==> src/rtl/arb_pkg.sv <==
// Shared definitions for the two-requester bus arbiter: output-register
// state encoding and the default payload width.
package arb_pkg;
  localparam int ARB_DEF_SIZE = 32;

  typedef enum logic {
    ST_EMPTY = 1'b0,
    ST_FULL  = 1'b1
  } arb_state_e;
endpackage

==> src/rtl/yMux2.sv <==
// Two-way word multiplexer: z = a when c = 0, z = b when c = 1.
module yMux2 import arb_pkg::*; #(
  parameter int SIZE = ARB_DEF_SIZE
) (
  output logic [SIZE-1:0] z,
  input  logic [SIZE-1:0] a,
  input  logic [SIZE-1:0] b,
  input  logic            c
);
  assign z = c ? b : a;
endmodule

==> src/rtl/bus_arb2.sv <==
// Two-requester round-robin arbiter feeding a single registered output word,
// with per-requester grant counters.
module bus_arb2 import arb_pkg::*; #(
  parameter int SIZE = ARB_DEF_SIZE,
  parameter int CNTW = 8
) (
  input  logic            clk,
  input  logic            rst_n,
  input  logic            a_valid,
  input  logic [SIZE-1:0] a_data,
  output logic            a_ready,
  input  logic            b_valid,
  input  logic [SIZE-1:0] b_data,
  output logic            b_ready,
  output logic            out_valid,
  output logic [SIZE-1:0] out_data,
  output logic            out_src,
  input  logic            out_ready,
  output logic            sel,
  output logic [CNTW-1:0] a_cnt,
  output logic [CNTW-1:0] b_cnt
);
  arb_state_e      state_q, state_d;
  logic            pri_q, pri_d;
  logic [SIZE-1:0] data_q, data_d;
  logic            src_q, src_d;
  logic [CNTW-1:0] a_cnt_q, a_cnt_d;
  logic [CNTW-1:0] b_cnt_q, b_cnt_d;
  logic            load;
  logic [SIZE-1:0] mux_data;

  yMux2 #(.SIZE(SIZE)) u_mux (
    .z (mux_data),
    .a (a_data),
    .b (b_data),
    .c (sel)
  );

  // Readies are gated by rst_n so nothing is handed off while reset is held.
  always_comb begin
    load    = (state_q == ST_EMPTY) || out_ready;
    sel     = b_valid && (!a_valid || pri_q);
    a_ready = rst_n && load && a_valid && !sel;
    b_ready = rst_n && load && b_valid && sel;
  end

  always_comb begin
    state_d = state_q;
    pri_d   = pri_q;
    data_d  = data_q;
    src_d   = src_q;
    a_cnt_d = a_cnt_q + {{(CNTW-1){1'b0}}, a_ready};
    b_cnt_d = b_cnt_q + {{(CNTW-1){1'b0}}, b_ready};
    if (load) begin
      if (a_valid || b_valid) begin
        state_d = ST_FULL;
        data_d  = mux_data;
        src_d   = sel;
        pri_d   = !sel;
      end else begin
        state_d = ST_EMPTY;
      end
    end
  end

  always_ff @(posedge clk or negedge rst_n) begin
    if (!rst_n) begin
      state_q <= ST_EMPTY;
      pri_q   <= 1'b0;
      data_q  <= '0;
      src_q   <= 1'b0;
      a_cnt_q <= '0;
      b_cnt_q <= '0;
    end else begin
      state_q <= state_d;
      pri_q   <= pri_d;
      data_q  <= data_d;
      src_q   <= src_d;
      a_cnt_q <= a_cnt_d;
      b_cnt_q <= b_cnt_d;
    end
  end

  assign out_valid = (state_q == ST_FULL);
  assign out_data  = data_q;
  assign out_src   = src_q;
  assign a_cnt     = a_cnt_q;
  assign b_cnt     = b_cnt_q;
endmodule

==> config.mk <==
export PLATFORM = asap7
export DESIGN_NAME = bus_arb2
export DESIGN_NICKNAME = d
export VERILOG_FILES = /design/src/rtl/arb_pkg.sv /design/src/rtl/yMux2.sv /design/src/rtl/bus_arb2.sv
export SDC_FILE = /design/constraint.sdc
export NUM_CORES = 1
export LEC_CHECK = 0
export ABC_AREA = 1
export BUFFER_PORTS_ARGS = -buffer_cell BUFx2_ASAP7_75t_R
export CORE_ASPECT_RATIO = 2
export CORE_MARGIN = 1
export CORE_UTILIZATION = 45
export CORNER = BC
export CTS_BUF_LIST = BUFx4_ASAP7_75t_R
export DETAILED_ROUTE_END_ITERATION = 12
export GPL_TIMING_DRIVEN = 0
export PLACE_DENSITY = 0.87
export SYNTH_ARGS = -nofsm -noshare
export SYNTH_HDL_FRONTEND = slang
export SYNTH_SLANG_ARGS = --single-unit
==> constraint.sdc <==
# times in ps, capacitances in fF
create_clock -name clk -period 170 [get_ports clk]
set_input_delay 0 -clock clk [delete_from_list [all_inputs] [get_ports clk]]
set_output_delay 0 -clock clk [all_outputs]
set_load 0.5 [all_outputs]
Yosys cells after proc, flatten, opt, wreduce, memory -nomap -nowiden
Index checks and enable logic that the tools add are counted.
W data, S select, Z words.
{"block": "classes", "reduce_logical": 12, "muxes": 2, "addsub": 2, "n_bitwise": 1}
{"cell": "$mux W32", "count": 1}
{"cell": "$add A8 B1 Y8", "count": 2}
{"cell": "$logic_and A1 B1 Y1", "count": 6}
{"cell": "$logic_or A1 B1 Y1", "count": 3}
{"cell": "$logic_not A1 Y1", "count": 2}
{"cell": "$reduce_and A2 Y1", "count": 1}
{"cell": "$mux W1", "count": 1}
{"cell": "$not A1 Y1", "count": 1}
{"block": "totals", "output_inout_bits": 53, "inputBits": 69, "register_bits": 51, "word_cells": 23}

Logic depth before layout (Yosys ltp)
Gate-level depths: netlist of the first run.
{"block": "logic_depth", "ltp_word": 6, "ltp_mapped": 6, "depth_no_buf": 6}

Cells and area by module
A second synthesis of the first run with hierarchy kept.
{"block": "unflattened", "cells_unflattened": 339, "hier_area_um2": 48.464}
{"mod": "bus_arb2", "cells_each": 235, "area_each_um2": 34.890, "seq_area_each_um2": 19.333, "instances": 1}
{"mod": "yMux2", "cells_each": 104, "area_each_um2": 13.574, "seq_area_each_um2": 0.000, "instances": 1}

Worst setup path before layout of the first run
Ideal clock, no wire load.
{"block": "synth_path", "kind": "register -> register", "from": "register state_q, in the netlist out_valid", "to": "register a_cnt_q[3], in the netlist a_cnt[3]", "setup_time_ps": 14.7, "arrival_time_ps": 161.6, "path_stages_with_launch": 7, "synth_period_minus_slack_ps": 176.3, "n_path_buf": 0, "setup_slack_ps": -6.3, "t_required_ps": 155.3, "cell_sequence": "DFFASRHQNx1 -> OAI21x1 -> NOR2x2 -> NAND2x2 -> NOR3x2 -> NAND2x1 -> XOR2x2"}
{"block": "synth_via", "elab_chain_len": 6}
{"item": "start, declared", "line": "bus_arb2.sv:23", "rtl": "arb_state_e state_q, state_d;"}
{"item": "start signal, assigned", "line": "bus_arb2.sv:75", "rtl": "state_q <= state_d;"}
{"item": "$not A1 Y1", "line": "bus_arb2.sv:41", "rtl": "load = (state_q == ST_EMPTY) || out_ready;"}
{"item": "$logic_or A1 B1 Y1", "line": "bus_arb2.sv:41"}
{"item": "$logic_and A1 B1 Y1 (3 in series)", "line": "bus_arb2.sv:43", "rtl": "a_ready = rst_n && load && a_valid && !sel;"}
{"item": "$add A8 B1 Y8", "line": "bus_arb2.sv:52", "rtl": "a_cnt_d = a_cnt_q + {{(CNTW-1){1'b0}}, a_ready};"}
{"item": "named net a_cnt_d[3]", "line": "bus_arb2.sv:27", "rtl": "logic [CNTW-1:0] a_cnt_q, a_cnt_d;"}
{"item": "end signal, assigned", "line": "bus_arb2.sv:79", "rtl": "a_cnt_q <= a_cnt_d;"}
{"item": "end, declared", "line": "bus_arb2.sv:27"}
The timed path passes the listed nets, and every way through them passes these cells.
A chain may end at the register's enable or synchronous reset.

Worst setup path after layout of the first run
{"block": "layout_path", "from": "register state_q, in the netlist out_valid", "to": "output a_ready"}
{"block": "layout_via", "elab_chain_len": 5}
{"item": "$not A1 Y1", "line": "bus_arb2.sv:41"}
{"item": "$logic_or A1 B1 Y1", "line": "bus_arb2.sv:41"}
{"item": "$logic_and A1 B1 Y1 (3 in series)", "line": "bus_arb2.sv:43"}
{"item": "end, declared", "line": "bus_arb2.sv:11", "rtl": "output logic a_ready,"}
Every way passes these cells.

==> summary.txt, run 1 <==
Ys flop type -> DFFASRHQNx1_ASAP7_75t_R
Antenna diode count -> 0
Length of the first detailed-routing pass in iterations -> 4
Worst-Margin Slew -> 190 ps
Filler Cells Inserted -> 292
Crit path capture type -> output pin
Final standard cell count with taps included and fillers excluded -> 733
Count of max-cap constraint violations -> 0
Buffer cell driving the clock tree root -> BUFx4_ASAP7_75t_R
TritonCTS clock tree -> done
Fmax -> 5710 MHz
Number of sinks driven by the clock tree -> 51
Overall via count from detail_route -> 4093
Cell types occupying the most area after synthesis -> DFFASRHQNx1_ASAP7_75t_R (52%), AO221x1_ASAP7_75t_R (13%), NOR2x1_ASAP7_75t_R (12%)
Cell taking the most area after synthesis -> DFFASRHQNx1_ASAP7_75t_R
Post-route DRC violation count -> 0
Hold crit path type -> input pin to asynchronous set/reset pin
Placed cell count -> 504
# port buffers -> 121
Number of pins with negative max-slew slack in the final report -> 0
Die W -> 8.41 µm
Worst-path clk slew -> 22 ps
Deepest level of the CTS H-tree -> 2
Total congestion overflow -> 0
Data required time at the worst endpoint -> 170 ps
Maximum root-to-sink buffer count -> 2
Static leakage -> 32.9 nW
Max VDD drop -> 8040 µV
Global placer's final weighted congestion -> 0.578
Final Hold Slack -> -10.1 ps
Aggregate global-route resource usage -> 10.9%
Core Region -> 80.9 µm²
Routed length on M4 -> 144 µm
Total wirelength of the detailed-routed design -> 1330 µm
Clock insertion delay at the later pin of the skew report -> 44 ps
Worst-case headroom to the max-slew limit -> 40.5%
Pin count of the biggest net entering global routing -> 52
Clock Skews -> 3.19 ps
Count of pins on the block boundary -> 122
Unrepaired setup endpoints after global routing -> true
Most frequent cells after synthesis -> INVx1_ASAP7_75t_R (58), DFFASRHQNx1_ASAP7_75t_R (51), NOR2x1_ASAP7_75t_R (49)
Power, Total -> 1.49 mW
Count leader, synth -> INVx1_ASAP7_75t_R
Mapped Avg Cell Area -> 0.155 µm²
Nets -> 707
Post-route worst setup slack -> -4.98 ps
Outcome -> finished, violations left
Area occupied by multi-input gates -> 14.9 µm²
Number of synthesized register bits -> 51
Share of layout cells above drive strength 1 -> 60.1%
Distinct cell type count after synthesis -> 21
Total area of sequential cells -> 19.3 µm²
YS warnings -> 1
Failing checks -> hold timing, setup timing
First-pass GRT wire length -> 1660 µm
Total count of hold-check failures in the final report -> 11
Post-route ant nets -> 0
Largest driver fanout on the critical path -> 5
Post-Synthesis Cell Area -> 36.9 µm²
Crit path kind -> flip-flop to output pin
Die Y -> 14.8 µm
Period Utilization, post-route -> 103%
Launching element type of the critical path -> flip-flop
M2 layer wirelength in the final routing -> 341 µm
Area growth from synthesis to layout -> 87.4%
Post-synth ARST share -> 100%
Number of design-rule violations left by the first detailed-router iteration -> 124
Count of standard-cell rows -> 47
Area share of the leading cell type in the synthesized netlist -> 52.3%
Gate count of the mapped netlist -> 239
Arrival time at the worst endpoint -> 175 ps
Sequential element share of the synthesized area -> 52.3%
Detailed-route vias per instance -> 5.58
Die ar. -> 124 µm²
M3 Wirelength -> 721 µm
Shortest clock period the worst path allows after layout -> 175 ps
DP Wirelength -> 705 µm
Drt wl/cell -> 1.81 µm
Total negative slack -> -85.6 ps
Final number of setup-violating endpoints -> 32
Power per unit of standard cell area -> 21500 mW/mm²
Starting utilization of the core area -> 45.7%
Number of global-route vias before repair -> 3541
Cts bufs inserted -> 5
cells in the final DEF, fill, tap and decap left out, types with 3 or more instances in the layout:
cell and instances:
BUFx2_ASAP7_75t_R 318, INVx1_ASAP7_75t_R 57, DFFASRHQNx1_ASAP7_75t_R 51, TIEHIx1_ASAP7_75t_R 51, NOR2x1_ASAP7_75t_R 46, AO221x1_ASAP7_75t_R 32
BUFx3_ASAP7_75t_R 22, XOR2x2_ASAP7_75t_R 9, BUFx6f_ASAP7_75t_R 7, AOI21x1_ASAP7_75t_R 5, NOR2x2_ASAP7_75t_R 5, BUFx4f_ASAP7_75t_R 5
BUFx4_ASAP7_75t_R 5, OAI21x1_ASAP7_75t_R 3, INVx2_ASAP7_75t_R 3, NOR3x2_ASAP7_75t_R 3, NAND2x1_ASAP7_75t_R 3
routing by layer:
metal	GRT usage (%)	part of all wire [%]	vias up
M1	-	-	1501
M2	17.9	26	2102
M3	26.4	54	386
M4	3.41	11	104
M5	4.83	9.2	0
M6	0	0	0
M7	0	0	-
cell families after synthesis:
family,share of synthesized area [%]
buffers and inverters,9.00
AND/OR/NAND/NOR,17.8
flip-flops,52.3
AO/OA/AOI/OAI,15.9
XOR/XNOR,4.86
other,0.118
area by class of cell:
type | count | area share [%]
inverters | 59 | 3.81
clock inverters | 3 | 0.274
plain buffers | 10 | 1.71
flip-flops and latches | 51 | 27.9
well taps | 94 | 3.96
repair buffers | 342 | 36.9
clock buffers | 5 | 0.737
multi-input cells | 118 | 21.5
tie cells | 51 | 3.22
repair_timing:
item	CTS	global route
cloned	1	1
setup endpoints to repair	40	47
pin swaps	10	9
resized for setup	27	9
endpoints found under the hold margin	84	33
hold buffers	106	94
setup buffers	13	8
stage by stage:
stage                     util, %  worst slack, ps  cell area [µm²]
after floorplan                 -            -2.74             39.1
after global placement       62.7            -50.8             50.7
after detailed placement     62.7            -52.8             50.7
after CTS                    75.9            -7.33             61.4
after global routing         85.6            -13.4             69.2
final                        85.6            -4.98             69.2
worst max-delay path, cell delays in order, from the launching register on:
cell and delay, ps:
DFFASRHQNx1_ASAP7_75t_R 54, OAI21x1_ASAP7_75t_R 21, NOR2x2_ASAP7_75t_R 11, NAND2x2_ASAP7_75t_R 19, INVx1_ASAP7_75t_R 10, BUFx3_ASAP7_75t_R 14
report_power, final:
| part | switching (mW) | internal [mW] | leakage [nW] |
|---|---|---|---|
| Sequential | 0.0905 | 0.522 | 5.94 |
| Clock | 0.148 | 0.0782 | 0.495 |
| Combinational | 0.289 | 0.363 | 26.5 |
registers in the layout (all words and copies together), names as in the netlist:
register   cells
out_data      32
out_valid      1
out_src        1
pri_q          1
b_cnt          8
a_cnt          8
worst paths after layout:
| check | slack, ps | endpoint | depth (start not counted) | startpoint |
|---|---|---|---|---|
| max | -5 | a_ready | 5 | out_valid |
| max reg2reg | -5 | out_data[11] | 6 | out_valid |
| min in group clk | 2 | out_valid | 5 | a_valid |
| min reg2reg | 44 | a_cnt[7] | 1 | a_cnt[7] |
| max in group asynchronous | 130 | out_data[1] | 2 | rst_n |
| min | -10 | out_data[15] | 2 | rst_n |
Note: power is estimated with default switching activity, not from simulation.
==> run 2, diff against run 1 <==
RECOVER_POWER = 100   (was default)
==> summary.txt, run 2 (synthesis gave the netlist of run 1 again) <==
Buffer cell driving the clock tree root -> BUFx4_ASAP7_75t_R
Total congestion overflow -> 0 (unchanged)
Total placed instance area -> 50.7 µm² (unchanged)
Crit path kind -> flip-flop to output pin
Worst-Margin Slew -> 190 ps (-0.520 ps)
Maximum root-to-sink buffer count -> 2 (unchanged)
Aggregate global-route resource usage -> 10.9% (unchanged)
Arrival time at the worst endpoint -> 175 ps (about the same)
Count of standard-cell rows -> 47 (unchanged)
Worst flop-to-flop path startpoint -> out_valid
Deepest level of the CTS H-tree -> 2 (unchanged)
Pin count of the biggest net entering global routing -> 52 (unchanged)
Filler Cells Inserted -> 293 (+0.34%)
Starting utilization of the core area -> 45.7% (unchanged)
Max incr delay on CP -> 54 ps (about the same)
Largest driver fanout on the critical path -> 5 (unchanged)
Power per unit of standard cell area -> 21600 mW/mm² (about the same)
Number of pins with negative max-slew slack in the final report -> 0 (unchanged)
Fmax -> 5720 MHz (about the same)
Drt wl/cell -> 1.82 µm (+0.45%)
Outcome -> finished, violations left
Number of design-rule violations left by the first detailed-router iteration -> 119 (-4.0%)
Unrepaired setup endpoints after global routing -> true
Crit path capture type -> output pin
Global placer's final weighted congestion -> 0.578 (unchanged)
Post-route ant nets -> 0 (unchanged)
Final Hold Slack -> -7.12 ps (+3.01 ps)
Core Region -> 80.9 µm² (unchanged)
M3 Wirelength -> 722 µm (+0.14%)
TritonCTS clock tree -> done
Slowest-stage cell, CP -> DFFASRHQNx1_ASAP7_75t_R
Overall via count from detail_route -> 4140 (+1.1%)
Data required time at the worst endpoint -> 170 ps (about the same)
Detailed-route vias per instance -> 5.65 (+1.1%)
Power, Total -> 1.49 mW (about the same)
M2 layer wirelength in the final routing -> 344 µm (+0.88%)
Top layer in use -> M5
Area growth from synthesis to layout -> 87.4% (about the same)
R2r setup slk -> -5 ps (about the same)
Most common cell after layout, fill and taps aside -> BUFx2_ASAP7_75t_R
First-pass GRT wire length -> 1660 µm (unchanged)
Total count of hold-check failures in the final report -> 4 (-7)
DP Wirelength -> 705 µm (unchanged)
Total wirelength of the detailed-routed design -> 1340 µm (+0.45%)
Share of layout cells above drive strength 1 -> 60.1% (unchanged)
Die W -> 8.41 µm (unchanged)
Clock Skews -> 3.20 ps (+0.00396 ps)
Flip-flop count of the largest register after layout -> 32 (unchanged)
Routed length on M4 -> 148 µm (+2.8%)
Count of pins on the block boundary -> 122 (unchanged)
Most frequent cells in the layout -> BUFx2_ASAP7_75t_R (319), INVx1_ASAP7_75t_R (57), DFFASRHQNx1_ASAP7_75t_R (51), TIEHIx1_ASAP7_75t_R (51), NOR2x1_ASAP7_75t_R (46)
Cell area after layout -> 69.2 µm² (about the same)
Clock insertion delay at the later pin of the skew report -> 44 ps (about the same)
Period Utilization, post-route -> 103% (about the same)
Antenna diode count -> 0 (unchanged)
Die ar. -> 124 µm² (unchanged)
Post-route DRC violation count -> 0 (unchanged)
Number of sinks driven by the clock tree -> 51 (unchanged)
Worst-path clk slew -> 22 ps (about the same)
Launching element type of the critical path -> flip-flop
Nets -> 707 (unchanged)
Total negative slack -> -84.1 ps (+1.54 ps)
Worst-case headroom to the max-slew limit -> 40.7% (+0.16 points)
Cts bufs inserted -> 5 (unchanged)
Register-to-Register Path Depth -> 6 (unchanged)
Critical-path cell list -> OAI21x1 > NOR2x2 > NAND2x2 > INVx1 > BUFx3
Max VDD drop -> 8040 µV (about the same)
Die Y -> 14.8 µm (unchanged)
Static leakage -> 32.9 nW (about the same)
Failing checks -> hold timing, setup timing
Hold crit path type -> input pin to asynchronous set/reset pin
Final number of setup-violating endpoints -> 32 (unchanged)
Shortest clock period the worst path allows after layout -> 175 ps (-0.00994 ps)
# port buffers -> 121 (unchanged)
Length of the first detailed-routing pass in iterations -> 4 (unchanged)
Worst setup path startpoint -> out_valid
Post-route worst setup slack -> -4.97 ps (+0.00994 ps)
Count of max-cap constraint violations -> 0 (unchanged)
Number of global-route vias before repair -> 3541 (unchanged)
-- run 2: changes by cell type in the layout (fill, tap and decap cells not counted) --
cell	before	now
BUFx3_ASAP7_75t_R	22	21
BUFx2_ASAP7_75t_R	318	319
-- run 2: cell type report --
class	instances	area (µm²)	share of cell area, %
Clock buffer	5	0.510	0.737
Multi-Input combinational cell	118	14.9	21.5
Inverter	59	2.64	3.81
Tap cell	94	2.74	3.96
Buffer	10	1.18	1.71
Clock inverter	3	0.190	0.274
Tie cell	51	2.23	3.22
Timing Repair Buffer	342	25.5	36.9
Sequential cell	51	19.3	27.9
-- run 2: path summary, 6_finish.rpt --
path,to
max,a_ready
min in group clk,out_valid
max reg2reg,out_data[11]
max in group asynchronous,out_data[1]
min,out_data[15]
min reg2reg,a_cnt[7]
-- run 2: what timing repair did --
action                                  CTS  global route
hold buffers                            106            94
hold endpoints to repair                 84            33
resized for setup                        27             9
endpoints found under the setup margin   40            47
setup buffers                            13             8
pin swaps                                10             9
gates cloned                              1             1
-- run 2: report_power, final --
part / internal (mW) / total (mW) / leakage, nW / switching, mW
Combinational: 0.363 / 0.653 / 26.5 / 0.290
Clock: 0.0782 / 0.226 / 0.495 / 0.148
Sequential: 0.522 / 0.613 / 5.94 / 0.0906
Total: 0.963 / 1.49 / 32.9 / 0.528
-- run 2: routing by layer --
metal  track usage, %  vias up
M1                  -     1501
M2               17.9     2126
M3               26.4      410
M4               3.41      103
M5               4.83        0
M6                  0        0
M7                  0        -
-- run 2: stage by stage --
stage | util (%) | setup slack [ps] | instances
2_1_floorplan | - | -2.74 | 289
3_3_place_gp | 62.7 | -50.8 | 504
3_5_place_dp | 62.7 | -52.8 | 504
4_1_cts | 75.9 | -7.33 | 632
5_1_grt | 85.6 | -13.4 | 733
6_report | 85.6 | -4.97 | 733
-- run 2: worst max-delay path, delay by kind of cell (launching register included) --
| family | cells | cell delay, ps |
|---|---|---|
| simple gates | 2 | 31 |
| buf+inv | 2 | 24 |
| compound gates | 1 | 21 |
| flops | 1 | 54 |
==> run 3, diff against run 2 <==
REMOVE_ABC_BUFFERS = 1   (was default)
==> summary.txt, run 3 (synthesis gave the netlist of run 1 again) <==
Routing usage on M2 -> 18.1% (+0.25 points)
Net switching share of the total power -> 34.3% (-1.1 points)
Share of power burned in registers -> 42.0% (+0.9 points)
# port buffers -> 121 (unchanged)
Hold crit path type -> input pin to flip-flop
Deepest level of the CTS H-tree -> 2 (unchanged)
Detailed-route vias per instance -> 5.73 (+1.4%)
Length of the first detailed-routing pass in iterations -> 4 (unchanged)
M2 layer wirelength in the final routing -> 331 µm (-3.8%)
Nets -> 701 (-0.85%)
Total negative slack -> -41.1 ps (+43.0 ps)
Data required time at the worst endpoint -> 201 ps (+31 ps)
Total count of hold-check failures in the final report -> 0 (-4)
Core Region -> 80.9 µm² (unchanged)
Area growth from synthesis to layout -> 85.5%
R2r setup slk -> -6 ps (about the same)
Die ar. -> 124 µm² (unchanged)
Failing checks -> setup timing
Max incr delay on CP -> 48 ps (-5 ps)
Filler Cells Inserted -> 305 (+4.1%)
Antenna diode count -> 0 (unchanged)
Hold Startpoint -> out_ready
Post-route worst setup slack -> -6.01 ps (-1.04 ps)
TritonCTS clock tree -> done
Global placer's final weighted congestion -> 0.550 (-5.0%)
Slowest-stage cell, CP -> DFFASRHQNx1_ASAP7_75t_R
Critical-path cell list -> INVx2 > OAI21x1 > BUFx3 > BUFx6f > BUFx3 > AND2x4 > AO221x1
Number of design-rule violations left by the first detailed-router iteration -> 76 (-36%)
Most common cell after layout, fill and taps aside -> BUFx2_ASAP7_75t_R
Final Hold Slack -> 2.71 ps (+9.83 ps)
Overall via count from detail_route -> 4164 (+0.58%)
Most frequent cells in the layout -> BUFx2_ASAP7_75t_R (318), INVx1_ASAP7_75t_R (56), DFFASRHQNx1_ASAP7_75t_R (51), TIEHIx1_ASAP7_75t_R (51), NOR2x1_ASAP7_75t_R (46)
Unrepaired setup endpoints after global routing -> true
Starting utilization of the core area -> 45.7% (unchanged)
Count of standard-cell rows -> 47 (unchanged)
Final number of setup-violating endpoints -> 10 (-69%)
Arrival time at the worst endpoint -> 207 ps (+32 ps)
Share of power burned in the clock network -> 16.3% (+1.1 points)
Cts bufs inserted -> 5 (unchanged)
Family of cells with the greatest summed delay on the critical path -> buffers and inverters
Max VDD drop -> 6150 µV (-24%)
Post-route ant nets -> 0 (unchanged)
Maximum root-to-sink buffer count -> 2 (unchanged)
Worst flop-to-flop path startpoint -> pri_q
Worst-path clk slew -> 21 ps (about the same)
M4 usage in global routing -> 3.52% (+0.10 points)
Die Y -> 14.8 µm (unchanged)
Flip-flop count of the largest register after layout -> 32 (unchanged)
Post-route DRC violation count -> 0 (unchanged)
Count of pins on the block boundary -> 122 (unchanged)
Register-to-Register Path Depth -> 7 (+1)
Clock Skews -> 2.75 ps (-0.447 ps)
Crit path capture type -> flip-flop
Power, Total -> 1.49 mW (-0.34%)
Total wirelength of the detailed-routed design -> 1360 µm (+1.6%)
Crit path top cell by count -> BUFx3_ASAP7_75t_R
CP bufs+invs -> 4 (+2)
Number of sinks driven by the clock tree -> 51 (unchanged)
Die W -> 8.41 µm (unchanged)
Power per unit of standard cell area -> 21700 mW/mm² (+0.68%)
Sink of the worst hold path -> out_valid
M3 Wirelength -> 745 µm (+3.2%)
Clock insertion delay at the later pin of the skew report -> 43 ps (about the same)
Crit path kind -> flip-flop to flip-flop
Number of global-route vias before repair -> 3462 (-2.2%)
Fmax -> 5680 MHz (-0.59%)
Worst-Margin Slew -> 196 ps (+6.61 ps)
Layer with the highest usage after global routing -> M3
Share of layout cells above drive strength 1 -> 59.4% (-0.69 points)
Drt wl/cell -> 1.87 µm (+2.4%)
Internal power of the cells -> 976 µW (+1.4%)
Fraction of power consumed by combinational cells -> 41.8% (-2.0 points)
Worst hold stages -> 5
Routed length on M4 -> 149 µm (+0.68%)
Period Utilization, post-route -> 104% (+0.61 points)
Aggregate global-route resource usage -> 10.6% (-0.29 points)
Outcome -> finished, violations left
Power dissipated by switching net loads -> 510 µW (-3.5%)
Critical R2R Capture -> out_data[11]
Static leakage -> 32.5 nW (-1.2%)
M3 layer usage reported by global route -> 24.1% (-2.3 points)
Number of pins with negative max-slew slack in the final report -> 0 (unchanged)
Largest driver fanout on the critical path -> 8 (+3)
DP Wirelength -> 657 µm (-6.9%)
Pin count of the biggest net entering global routing -> 52 (unchanged)
Shortest clock period the worst path allows after layout -> 176 ps (+1.04 ps)
Buffer cell driving the clock tree root -> BUFx4_ASAP7_75t_R
Count of max-cap constraint violations -> 0 (unchanged)
Total congestion overflow -> 0 (unchanged)
Worst-case headroom to the max-slew limit -> 38.6% (-2.1 points)
First-pass GRT wire length -> 1630 µm (-1.7%)
Launching element type of the critical path -> flip-flop
[run 3: cell count changes in the layout (fill, tap and decap cells not counted), sizes merged]
cell / before / now
BUF: 357 / 349
AND2: 1 / 3
INV: 62 / 60
NOR2: 51 / 53
[run 3: tightest hold or removal path, stage by stage]
cell and delay (ps):
BUFx2_ASAP7_75t_R 10, BUFx2_ASAP7_75t_R 15, BUFx2_ASAP7_75t_R 15, OAI21x1_ASAP7_75t_R 6, BUFx2_ASAP7_75t_R 13
[run 3: layout make-up]
class	instances	area [µm²]	share of cell area [%]
sequential	51	19.3	28.2
multi-input combinational	122	15.1	22.0
clock buffer	7	0.714	1.04
tie	51	2.23	3.26
inverter	59	2.62	3.83
timing repair buffer	342	25.7	37.5
tap	94	2.74	4.00
clock inverter	1	0.0583	0.0851
[run 3: what timing repair did]
| item | CTS | global route |
|---|---|---|
| hold endpoints to repair | 85 | 35 |
| pin swaps | 6 | 7 |
| gates resized for setup | 9 | 6 |
| cloned | 1 | 4 |
| hold buffers | 103 | 96 |
| setup buffers | 10 | 11 |
| endpoints found under the setup margin | 45 | 43 |
[run 3: how the worst max path moves through the flow]
stage                   start            to  slack (ps)  cells past startpoint
floorplan           out_valid   out_data[0]         -45                      4
global placement    out_valid  out_data[20]         -71                      4
detailed placement  out_valid   out_data[8]         -72                      4
CTS                     pri_q      a_cnt[3]          -6                      6
global route            pri_q       b_ready          -9                      6
finish                  pri_q  out_data[11]          -6                      7
[run 3: routing by layer]
layer	vias up	share of wire, %
M1	1496	-
M2	2139	24
M3	412	55
M4	117	11
M5	0	9.6
M6	0	0
M7	-	0
[run 3: power by group through the flow]
stage	combinational (mW)	sequential [mW]	clock, mW
5_1_grt	0.646	0.631	0.251
4_1_cts	0.532	0.621	0.242
2_1_floorplan	0.277	0.622	0
3_3_place_gp	0.453	0.630	0
3_5_place_dp	0.460	0.633	0
6_report	0.621	0.624	0.242
[run 3: per-stage QoR]
step	util (%)	setup WS [ps]	std cells	area (µm²)
after global placement	61.8	-71.0	494	50.0
after CTS	73.9	-5.94	616	59.7
after floorplan	-	-45.1	279	38.4
after detailed placement	61.8	-72.1	494	50.0
final	84.7	-6.01	727	68.5
after global routing	84.7	-8.94	727	68.5
